==> config.mk <==
export PLATFORM = asap7
export DESIGN_NAME = usart_tx_arbiter
export DESIGN_NICKNAME = d
export VERILOG_FILES = /design/src/rtl/usart_tx_arbiter.sv
export SDC_FILE = /design/constraint.sdc
export NUM_CORES = 1
export LEC_CHECK = 0
export BUFFER_PORTS_ARGS = -buffer_cell BUFx3_ASAP7_75t_R
export CORE_MARGIN = 1.5
export CORE_UTILIZATION = 40
export CORNER = TC
export CTS_BUF_LIST = BUFx8_ASAP7_75t_R BUFx16f_ASAP7_75t_R
export DETAILED_ROUTE_END_ITERATION = 7
export GPL_ROUTABILITY_DRIVEN = 1
export PLACE_DENSITY = 0.69
export SLEW_MARGIN = 20
export SYNTH_ARGS = -nofsm -noshare
export SYNTH_HDL_FRONTEND = slang
export SYNTH_SLANG_ARGS = --single-unit
==> constraint.sdc <==
# times in ps, capacitances in fF
create_clock -name clk -period 496 [get_ports clk]
set_input_delay 74.4 -clock clk [delete_from_list [all_inputs] [get_ports clk]]
set_output_delay 74.4 -clock clk [all_outputs]
set_load 5 [all_outputs]
==> src/rtl/usart_tx_arbiter.sv <==
// Round-robin arbiter sharing the usart TX FIFO write port among N_REQ byte producers.
// Optional packet lock (grant held until req_last or MAX_BURST bytes) under USART_ARB_PKT_LOCK_EN.
module usart_tx_arbiter #(
  parameter int N_REQ      = 4,
  parameter int DATA_WIDTH = 8,
  parameter int MAX_BURST  = 16
) (
  input  logic                        clk,
  input  logic                        rst_n,
  input  logic [N_REQ-1:0]            req_valid,
  input  logic [N_REQ*DATA_WIDTH-1:0] req_data,
  input  logic [N_REQ-1:0]            req_last,
  output logic [N_REQ-1:0]            req_ready,
  output logic [DATA_WIDTH-1:0]       tx_data,
  output logic                        tx_write_en,
  input  logic                        tx_full,
  output logic [$clog2(N_REQ)-1:0]    grant_id,
  output logic                        busy
);

  localparam int IDW = $clog2(N_REQ);

  typedef enum logic {
    IDLE  = 1'b0,
    GRANT = 1'b1
  } state_t;

  state_t                state;
  state_t                state_nxt;
  logic [IDW-1:0]        rr_ptr;
  logic [IDW-1:0]        pick_id;
  logic                  pick_found;
  logic                  grant_ready;
  logic                  accept;
  logic                  release_grant;
  logic                  start_grant;
  logic [DATA_WIDTH-1:0] grant_data;

  // First valid requester after rr_ptr, wrapping modulo N_REQ.
  always_comb begin
    pick_found = 1'b0;
    pick_id    = '0;
    for (int k = 1; k <= N_REQ; k++) begin
      if (!pick_found && req_valid[IDW'((int'(rr_ptr) + k) % N_REQ)]) begin
        pick_found = 1'b1;
        pick_id    = IDW'((int'(rr_ptr) + k) % N_REQ);
      end
    end
  end

  always_comb begin
    grant_data = '0;
    for (int i = 0; i < N_REQ; i++) begin
      if (grant_id == IDW'(i)) grant_data = req_data[i*DATA_WIDTH +: DATA_WIDTH];
    end
  end

  // Handshake: a byte transfers on a rising edge where req_valid[i] && req_ready[i];
  // ready never depends on valid, and is masked during a write so the FIFO full flag settles first.
  assign grant_ready = (state == GRANT) && !tx_full && !tx_write_en;
  assign accept      = grant_ready && req_valid[grant_id];
  assign start_grant = (state == IDLE) && (state_nxt == GRANT);

`ifdef USART_ARB_PKT_LOCK_EN
  localparam int BCW = $clog2(MAX_BURST + 1);

  logic [BCW-1:0] burst_cnt;

  assign release_grant = accept && (req_last[grant_id] || (burst_cnt == BCW'(MAX_BURST - 1)));

  always_ff @(posedge clk or negedge rst_n) begin
    if (!rst_n) begin
      burst_cnt <= '0;
    end else if (start_grant) begin
      burst_cnt <= '0;
    end else if (accept) begin
      burst_cnt <= burst_cnt + 1'b1;
    end
  end
`else
  logic unused_cfg;

  assign release_grant = accept;
  assign unused_cfg    = ^{req_last, (MAX_BURST > 0)};
`endif

  // State register
  always_ff @(posedge clk or negedge rst_n) begin
    if (!rst_n) begin
      state <= IDLE;
    end else begin
      state <= state_nxt;
    end
  end

  // Next-state logic; arbitration is frozen while the FIFO is full
  always_comb begin
    state_nxt = state;
    case (state)
      IDLE:    if (pick_found && !tx_full) state_nxt = GRANT;
      GRANT:   if (release_grant) state_nxt = IDLE;
      default: state_nxt = IDLE;
    endcase
  end

  // Output logic
  always_comb begin
    req_ready           = '0;
    req_ready[grant_id] = grant_ready;
    busy                = (state == GRANT);
  end

  always_ff @(posedge clk or negedge rst_n) begin
    if (!rst_n) begin
      grant_id    <= '0;
      rr_ptr      <= IDW'(N_REQ - 1);
      tx_data     <= '0;
      tx_write_en <= 1'b0;
    end else begin
      tx_write_en <= accept;
      if (accept) tx_data <= grant_data;
      if (start_grant) grant_id <= pick_id;
      if (release_grant) rr_ptr <= grant_id;
    end
  end

endmodule

==> reports/summary.txt, run 1 <==
worst hold slack: 29.35 ps
die area: 88.30 um^2
DR vias/cell: 5.794
total negative slack: 0 ps
Worst Skew: 1.387 ps
Place WS: 93.86 ps
Yosys cell types: 23
R2R Setup Slk: 103 ps
worst skew pair latency: 43 ps
Die H: 9.397 um
max-cap violations: 0
CTS Sinks: 14
first-pass GRT wire length: 690 um
Worst R2R End: tx_data[0]
Gate Count Post-Synth: 144
clock-pin slew of the registers on the worst-case setup and hold paths: 13 ps
total congestion overflow: 0
crit-path max FO: 14
via count: 1,466
outcome: finished, final reports clean
routed wl M3: 206 um
unrepaired setup endpoints after global routing: false
Setup Fix Bufs, Post-CTS: 0
Hold Vio Cnt, Final: 0
Slew @ Worst Pin: 121.9 ps
Max-slew headroom: 61.90%
peak supply drop: 3.289 mV
Num CTS Buffers: 3
M2 Wirelength: 153 um
layout cell share with drive strength beyond 1: 42.03%
WS Path Type: reg -> reg
startpoint types: flop
fin nets: 251
area share of the largest cell type after synthesis: 32.41%
Req. time, crit path: 519 ps
Final Cycle Share: 79.21%
DR WL M4: 34 um
drt total wl: 424 um
io pins: 59
WL/cell: 1.676 um
pwr dens: 12,830 nW/um^2
final worst setup slack: 103.1 ps
initial DRC count: 40
Final ANT Viol Nets: 0
Final Power: 0.0002949 W
largest net degree at the start of global routing: 38
die width: 9.397 um
Worst Path Arrival: 416 ps
Core Area: 39.57 um^2
hpwl dp: 337.6 um
vias in the first global route: 1,484
worst r2r path cells: 5
CTS tree: built
DRT Pass-1 Iters: 3
main area contributors after synthesis: DFFASRHQNx1 32%, OA211x2 14%, NAND2x1 12%, INVx1 9.1%, OAI21x1 6.4%
final core occ: 58.07%
Post-synth top flop: DFFASRHQNx1
reg-to-reg startpoint: grant_id[1]
upper clock frequency limit: 2.545 GHz
All-Layer GR Usage: 6.033%
initial core utilization: 41.38%
Layout area overhead: 40.34%
CTS max path bufs: 2
antenna cells: 0
Max Slew Vio Count: 0
synthesized area per cell: 0.1137 um^2
sequential fraction of the synthesis area: 32.41%
post_cts resized: 0
worst path cell trace: INVx1, OA211x2, OR5x1, OR3x1, OAI21x1
Residual DRC: 0
Mapped Area: 16.37 um^2
most frequent cells in the layout: 55 x BUFx3, 34 x INVx1, 22 x NAND2x1
Top Family by Delay on Critical Path: simple AND/OR/NAND/NOR gates
routability cong.: 0.5291
leak pwr: 16.96 nW
biggest area consumer among synthesized cells: DFFASRHQNx1
most common cell after layout, fill and taps aside: BUFx3
Yosys reg bits: 14
CP peak stage delay: 93 ps
slowest library cell on the worst path: DFFASRHQNx1
# hold bufs at CTS: 0
Setup crit end kind: flop
yosys warns: 1
worst min path class: in -> async
Post-synth ARST share: 100.0%
# rows: 23
min cycle time layout: 392.9 ps
Finish-stage setup viols: 0
Buffers on Ports: 54
root buffer cell: BUFx8
H-tree level count: 1
worst path bufs/invs: 1
-- worst register-to-register path: cells and delay by family (launching register included) --
family | cells | stage delay (ps)
DFF | 1 | 93
and+or+nand+nor | 2 | 145
buffers and inverters | 1 | 62
AOI/OAI and AO/OA | 2 | 72
-- metrics by stage --
| step | instance area (um^2) | instances |
|---|---|---|
| final | 22.98 | 253 |
| after global routing | 22.98 | 253 |
| after CTS | 22.98 | 253 |
| after detailed placement | 22.28 | 249 |
| after global placement | 22.28 | 249 |
| after floorplan | 16.94 | 157 |
-- cell families after synthesis --
kind of cell	share of synthesized area (%)
buffers and inverters	14.43
AND/OR/NAND/NOR	23.42
AO/OA/AOI/OAI	29.47
flip-flops	32.41
other	0.2671
-- area by class of cell --
type	count	area, um^2
fill	215	16.59
tap	46	1.341
multi-input combinational	85	8.661
sequential	14	5.307
tie	14	0.6124
clock buffer	4	0.6998
timing repair buffer	55	4.811
inverter	35	1.545
-- registers in the layout, summed over array words and instances, names as in the netlist --
register / cells
rr_ptr: 2
grant_id: 2
tx_data: 8
busy: 1
tx_write_en: 1
-- metal layers --
metal	vias to the layer above	part of all wire (%)	track usage, %
M7	-	0	0
M6	0	0	0
M5	0	6.8	2.974
M4	27	8.0	2.128
M3	87	49	12.45
M2	765	36	11.82
M1	587	-	-
-- worst max-delay path by stage --
| stage | start | to | slack (ps) | cells after the start |
|---|---|---|---|---|
| after floorplan | grant_id[0] | req_ready[1] | 187 | 4 |
| after global placement | grant_id[1] | tx_write_en | 101 | 4 |
| after detailed placement | grant_id[1] | tx_write_en | 94 | 4 |
| after CTS | grant_id[1] | tx_write_en | 99 | 4 |
| after global routing | grant_id[1] | tx_write_en | 82 | 4 |
| final | grant_id[1] | tx_data[0] | 103 | 5 |
-- synth_stat cells, drive strengths merged (2+ instances only) --
library cell	count
AO32	2
OA21	4
INV	35
NOR2	2
BUF	9
DFFASRHQN	14
OA211	19
OR3	8
NAND2	22
OR5	2
AND2	2
AO21	5
OAI21	9
AND3	5
-- where the power goes --
group / internal, W / switching, W
combinational: 0.0000833 / 0.0000954
sequential: 0.0000578 / 0.0000196
clock: 0.0000272 / 0.0000116
Power figures use the tool's default switching activity.
==> inputs of run 2 (changes only) <==
Settings changed: ABC_AREA set to 1, PLACE_DENSITY 0.69 to 0.67.
Clock period 496 ps to 400 ps, I/O delays scaled along.
==> run 2 against run 1 <==
Effect of this change:
- maximum frequency increased by 29%
- synthesized area increased by 21%
- register-to-register slack got worse by 9 ps
- critical path depth unchanged
- largest power group unchanged
- sequential share of layout area decreased by 3.1 points
- non-clock buffer count increased by 1
- count of clock-buffer cells in the layout unchanged
- core utilization decreased by 2.0 points
- synthesized cell count increased by 15%
- cell count increased by 12%
- clock skew decreased by 0.086 ps
==> reports/summary.txt, run 2 <==
outcome: finished, final reports clean
fin nets: 277 (+10%)
slowest library cell on the worst path: OA21x2
CTS Sinks: 14 (unchanged)
antenna cells: 0 (unchanged)
Hold Vio Cnt, Final: 0 (unchanged)
# fillers: 289 (+34%)
io pins: 59 (unchanged)
Buffers on Ports: 54 (unchanged)
Num CTS Buffers: 3 (unchanged)
max-cap violations: 0 (unchanged)
compound-gate portion of the synthesized area: 28.35% (-1.1 points)
total congestion overflow: 0 (unchanged)
Internal: 0.0002296 W (+36%)
routability cong.: 0.5048 (-4.6%)
worst skew pair latency: 43 ps (about the same)
post_cts resized: 0 (unchanged)
Final ANT Viol Nets: 0 (unchanged)
Top reg by flops: tx_data
post-synthesis xor/xnor area fraction: 1.620% (+1.6 points)
DRT Pass-1 Iters: 2 (-1)
initial DRC count: 5 (-88%)
largest net degree at the start of global routing: 23 (-39%)
final core occ: 56.09% (-2.0 points)
layout cell share with drive strength beyond 1: 38.63% (-3.4 points)
Die H: 10.04 um (+6.8%)
min cycle time layout: 305.6 ps (-87.34 ps)
upper clock frequency limit: 3.273 GHz (+29%)
worst min path class: in -> async
startpoint types: flop
worst path bufs/invs: 0 (-1)
crit-path max FO: 22 (+8)
initial core utilization: 41.79% (+0.41 points)
Mapped Area: 19.80 um^2 (+21%)
vias in the first global route: 1,510 (+1.8%)
pwr dens: 16,870 nW/um^2 (+31%)
Post-synth ARST share: 100.0% (unchanged)
WL/cell: 1.435 um (-14%)
Layout area overhead: 34.24%
via count: 1,556 (+6.1%)
die area: 100.7 um^2 (+14%)
first-pass GRT wire length: 664 um (-3.8%)
die width: 10.04 um (+6.8%)
# hold bufs at CTS: 0 (unchanged)
Comb pwr share: 67.8% (+7.2 points)
largest family of logic cells by synthesized area: simple AND/OR/NAND/NOR gates
total negative slack: 0 ps (unchanged)
top cells by count, synth: 27 x INVx1, 26 x NAND2x1, 18 x OAI21x1
CP peak stage delay: 84 ps (-10 ps)
Yosys reg bits: 14 (unchanged)
Worst Path Arrival: 327 ps (-89 ps)
Flop pwr share: 21.5% (-4.7 points)
CTS tree: built
placed cell count: 279 (+12%)
Slew @ Worst Pin: 153.6 ps (+31.70 ps)
clock group share of total power: 10.7% (-2.4 points)
Max-slew headroom: 51.99% (-9.9 points)
sw power: 0.0002186 W (+73%)
switching share of power: 48.77% (+5.8 points)
CTS max path bufs: 2 (unchanged)
Final Non-Filler Cells: 283 (+12%)
Yosys cell types: 24 (+4.3%)
Residual DRC: 0 (unchanged)
WP depth: 5 (unchanged)
most frequent cells in the layout: 56 x BUFx3, 27 x INVx1, 26 x NAND2x1
main area contributors after synthesis: DFFASRHQNx1 27%, NAND2x1 11%, OAI21x1 11%, NOR2x1 7.5%, AO22x1 6.6%
adder-cell share of the synthesized area: 0% (unchanged)
most common cell after layout, fill and taps aside: BUFx3
peak supply drop: 3.539 mV (+7.6%)
Setup Fix Bufs, Post-CTS: 0 (unchanged)
most common cell in the netlist: INVx1
Largest register FFs: 8 (unchanged)
worst r2r path cells: 5 (unchanged)
Post-synth top flop: DFFASRHQNx1
WS Path Type: reg -> reg
Final Cycle Share: 76.39% (-2.8 points)
area share of the largest cell type after synthesis: 26.80% (-5.6 points)
Max Slew Vio Count: 0 (unchanged)
# rows: 25 (+8.7%)
Finish-stage setup viols: 0 (unchanged)
worst path cell trace: AND2x2, AO22x1, OA21x2, NAND2x1, OAI21x1
Worst Skew: 1.301 ps (-0.08574 ps)
Largest regs: tx_data (8), grant_id (2), rr_ptr (2)
Core Area: 47.39 um^2 (+20%)
Setup crit end kind: flop
unrepaired setup endpoints after global routing: false
Req. time, crit path: 421 ps (-98 ps)
sequential fraction of the synthesis area: 26.80% (-5.6 points)
H-tree level count: 1 (unchanged)
simple-gate share of the synthesized area: 31.59% (+8.2 points)
root buffer cell: BUFx8
Top Family by Delay on Critical Path: compound AO/OA/AOI/OAI gates
DR vias/cell: 5.498 (-5.1%)
All-Layer GR Usage: 5.076% (-0.96 points)
Gate Count Post-Synth: 166 (+15%)
leak pwr: 19.80 nW (+17%)
yosys warns: 1 (unchanged)
synthesized area per cell: 0.1193 um^2 (+4.9%)
hpwl dp: 353.3 um (+4.7%)
drt total wl: 406 um (-4.2%)
biggest area consumer among synthesized cells: DFFASRHQNx1
clock-pin slew of the registers on the worst-case setup and hold paths: 13 ps (about the same)
[run 2: cell count changes after synthesis, sizes merged, moves of 8 or more]
cell,previous run,this run
NAND2,22,34
OAI21,9,18
AO22,0,10
OR3,8,0
OA211,19,0
NOR2,2,18
[run 2: final timing paths]
| kind | startpoint | endpoint | slack [ps] |
|---|---|---|---|
| max | grant_id[0] | tx_data[2] | 94 |
| min | rst_n | tx_data[3] | 16 |
| max reg2reg | grant_id[0] | tx_data[2] | 94 |
| min reg2reg | tx_data[6] | tx_data[6] | 56 |
| max in group asynchronous | rst_n | rr_ptr[0] | 352 |
| min in group clk | tx_data[6] | tx_data[6] | 56 |
[run 2: logic make-up (layout without fill, tap and decap cells)]
family,Yosys count,in the layout
AO/OA/AOI/OAI,50,50
AND/OR/NAND/NOR,63,63
buffers and inverters,36,90
flip-flops,14,14
other,1,14
XOR/XNOR,2,2
[run 2: cell type report]
type	count	area, um^2	share of cell area, %
flip-flops and latches	14	5.307	19.97
clock buffers	4	0.6998	2.633
well taps	50	1.458	5.485
inverters	30	1.414	5.321
repair buffers	56	4.899	18.43
tie cells	14	0.6124	2.304
multi-input cells	115	12.19	45.86
[run 2: per-layer routing]
metal | track usage, % | vias to the layer above | share of wire (%) | wire length (um)
M1 | - | 644 | - | -
M2 | 11.13 | 798 | 40 | 162
M3 | 9.521 | 78 | 43 | 176
M4 | 0.9732 | 36 | 6.4 | 26
M5 | 3.191 | 0 | 9.9 | 40
M6 | 0 | 0 | 0 | 0
M7 | 0 | - | 0 | 0
[run 2: power groups by stage]
stage                     clock network (W)  registers [W]  logic (W)
after detailed placement                  0      0.0000979   0.000307
after CTS                         0.0000483      0.0000971   0.000307
after global placement                    0      0.0000975   0.000306
final                             0.0000480      0.0000965   0.000304
after floorplan                           0      0.0000895   0.000267
after global routing              0.0000498      0.0000988   0.000319
[run 2: stage by stage]
step / hold WS (ps) / total power [W] / cell area [um^2] / setup slack [ps]
after floorplan: 33.33 / 0.0003566 / 20.37 / 133.3
after global placement: 56.55 / 0.0004031 / 25.88 / 95.66
after detailed placement: 56.75 / 0.0004047 / 25.88 / 94.79
after CTS: 16.29 / 0.0004527 / 26.58 / 93.71
after global routing: 16.67 / 0.0004676 / 26.58 / 84.54
final: 16.15 / 0.0004483 / 26.58 / 94.44
==> inputs of run 3 (changes only) <==
Clock period 400 ps to 319 ps, I/O delays scaled along.
==> run 3 against run 2 <==
Effect of this change:
- total power increased by 29%
- core utilization increased by 1.2 points
- critical path type is now reg -> out
- clock power increased by 26%
- first-iteration DRC count increased to 4.0 times the previous value
- cell count increased by 2.1%
- count of clock-buffer cells in the layout unchanged
- sequential power increased by 20%
- register-to-register slack got worse by 59 ps
- critical path depth decreased by 1
- via count increased by 1.3%
==> reports/summary.txt, run 3 (synthesized netlist as in run 2, its figures left out) <==
Req. time, crit path: 271 ps (-150 ps)
most used cell, CP: BUFx3
Setup crit end kind: output port
M4 Track Usage GR: 0.9732% (unchanged)
io pins: 59 (unchanged)
worst skew pair latency: 43 ps (about the same)
DRT Pass-1 Iters: 3 (+1)
crit-path max FO: 17 (-23%)
WL/cell: 1.471 um (+2.5%)
root buffer cell: BUFx8
All-Layer GR Usage: 5.323% (+0.25 points)
Max-slew headroom: 73.64% (+22 points)
unrepaired setup endpoints after global routing: false
min cycle time layout: 291.9 ps
Residual DRC: 0 (unchanged)
worst hold slack: 4.049 ps (-12.10 ps)
Core Area: 47.39 um^2 (unchanged)
CTS tree: built
largest net degree at the start of global routing: 18 (-22%)
worst path cell trace: NOR2x1, BUFx3, AND2x2, BUFx3
design area: 27.16 um^2 (+2.2%)
Final Cycle Share: 91.51%
Comb pwr share: 69.4% (+1.6 points)
Worst Path Arrival: 244 ps (-83 ps)
via count: 1,576 (+1.3%)
CP peak stage delay: 83 ps (about the same)
peak supply drop: 4.791 mV (+35%)
worst path bufs/invs: 2 (+2)
worst r2r path cells: 7 (+2)
Final ANT Viol Nets: 0 (unchanged)
most frequent cells in the layout: 61 x BUFx3, 27 x INVx1, 26 x NAND2x1
leak pwr: 20.75 nW (+4.8%)
Max Slew Vio Count: 0 (unchanged)
die width: 10.04 um (unchanged)
die area: 100.7 um^2 (unchanged)
Internal: 0.0002991 W (+30%)
GR Util M2: 11.12% (-0.012 points)
Top reg by flops: tx_data
Buffers on Ports: 54 (unchanged)
sw power: 0.0002774 W (+27%)
fin nets: 283 (+2.2%)
routability cong.: 0.5051 (about the same)
max-cap violations: 0 (unchanged)
worst min path class: in -> async
Top Family by Delay on Critical Path: flip-flops
DP Area: 26.46 um^2 (+2.3%)
DR vias/cell: 5.453 (-0.82%)
slowest library cell on the worst path: DFFASRHQNx1
Setup Fix Bufs, Post-CTS: 0 (unchanged)
outcome: finished, final reports clean
post_cts resized: 0 (unchanged)
H-tree level count: 1 (unchanged)
upper clock frequency limit: 3.426 GHz
Num CTS Buffers: 3 (unchanged)
clock group share of total power: 10.5% (-0.2 points)
Global Route M3 Usage: 10.42% (+0.90 points)
Flop pwr share: 20.1% (-1.4 points)
global route hottest layer: M2
pwr dens: 21,230 nW/um^2 (+26%)
# rows: 25 (unchanged)
Largest regs: tx_data (8), grant_id (2), rr_ptr (2)
WS Path Type: reg -> out
Final Non-Filler Cells: 289 (+2.1%)
most common cell after layout, fill and taps aside: BUFx3
CTS Sinks: 14 (unchanged)
Worst Skew: 1.576 ps (+0.2753 ps)
antenna cells: 0 (unchanged)
layout cell share with drive strength beyond 1: 40.17% (+1.5 points)
Worst R2R End: tx_data[1]
Hold Vio Cnt, Final: 0 (unchanged)
Largest register FFs: 8 (unchanged)
vias in the first global route: 1,523 (+0.86%)
reg-to-reg startpoint: grant_id[1]
hpwl dp: 363.8 um (+3.0%)
startpoint types: flop
initial DRC count: 20 (+15)
# hold bufs at CTS: 0 (unchanged)
Slew @ Worst Pin: 84.35 ps (-69.28 ps)
initial core utilization: 41.79% (unchanged)
placed cell count: 285 (+2.2%)
R2R Setup Slk: 35 ps (-59 ps)
switching share of power: 48.11% (-0.66 points)
CTS max path bufs: 2 (unchanged)
total negative slack: 0 ps (unchanged)
Finish-stage setup viols: 0 (unchanged)
Layout area overhead: 37.18%
clock-pin slew of the registers on the worst-case setup and hold paths: 13 ps (about the same)
total congestion overflow: 0 (unchanged)
Die H: 10.04 um (unchanged)
first-pass GRT wire length: 690 um (+3.9%)
drt total wl: 425 um (+4.7%)
-- run 3: changes by cell type in the layout (fill, tap and decap cells not counted), sizes merged --
cell  previous run  this run
BUF             60        66
-- run 3: per-stage QoR --
step | worst slack, ps | total power [W] | utilization [%]
2_1_floorplan | 52.25 | 0.0004471 | -
3_3_place_gp | 29.93 | 0.0005208 | 55.85
3_5_place_dp | 29.09 | 0.0005229 | 55.85
4_1_cts | 26.89 | 0.0005832 | 57.32
5_1_grt | 19.24 | 0.0006024 | 57.32
6_report | 27.08 | 0.0005766 | 57.32
-- run 3: worst reg2reg max path, delay by kind of cell, from the launching register on --
family,cells,stage delay (ps)
and+or+nand+nor,2,43
AOI/OAI and AO/OA,3,91
DFF,1,80
buffers and inverters,2,65
-- run 3: per-layer routing --
metal,vias to the layer above,wire length (um),share of wire [%]
M1,656,-,-
M6,0,0,0
M2,798,160,38
M3,82,198,47
M7,-,0,0
M5,0,40,9.4
M4,40,25,5.9
-- run 3: how the worst max path moves through the flow --
stage                      startpoint           end  slack [ps]  cells after the start
after floorplan           grant_id[0]    tx_data[1]          52                      7
after global placement    grant_id[1]          busy          30                      6
after detailed placement  grant_id[1]          busy          29                      6
after CTS                 grant_id[0]  req_ready[3]          27                      4
after global routing      grant_id[0]  req_ready[3]          19                      4
final                     grant_id[0]  req_ready[3]          27                      4
-- run 3: power groups by stage --
stage / registers [W] / logic (W) / clock network [W]
2_1_floorplan: 0.000112 / 0.000335 / 0
3_3_place_gp: 0.000118 / 0.000403 / 0
3_5_place_dp: 0.000118 / 0.000405 / 0
4_1_cts: 0.000117 / 0.000406 / 0.0000611
5_1_grt: 0.000119 / 0.000421 / 0.0000631
6_report: 0.000116 / 0.000400 / 0.0000603
-- run 3: area by class of cell --
class,count,area (um^2)
Fill cell,275,20.22
Multi-Input combinational cell,115,12.19
Timing Repair Buffer,62,5.482
Sequential cell,14,5.307
Tap cell,50,1.458
Inverter,30,1.414
Clock buffer,4,0.6998
Tie cell,14,0.6124
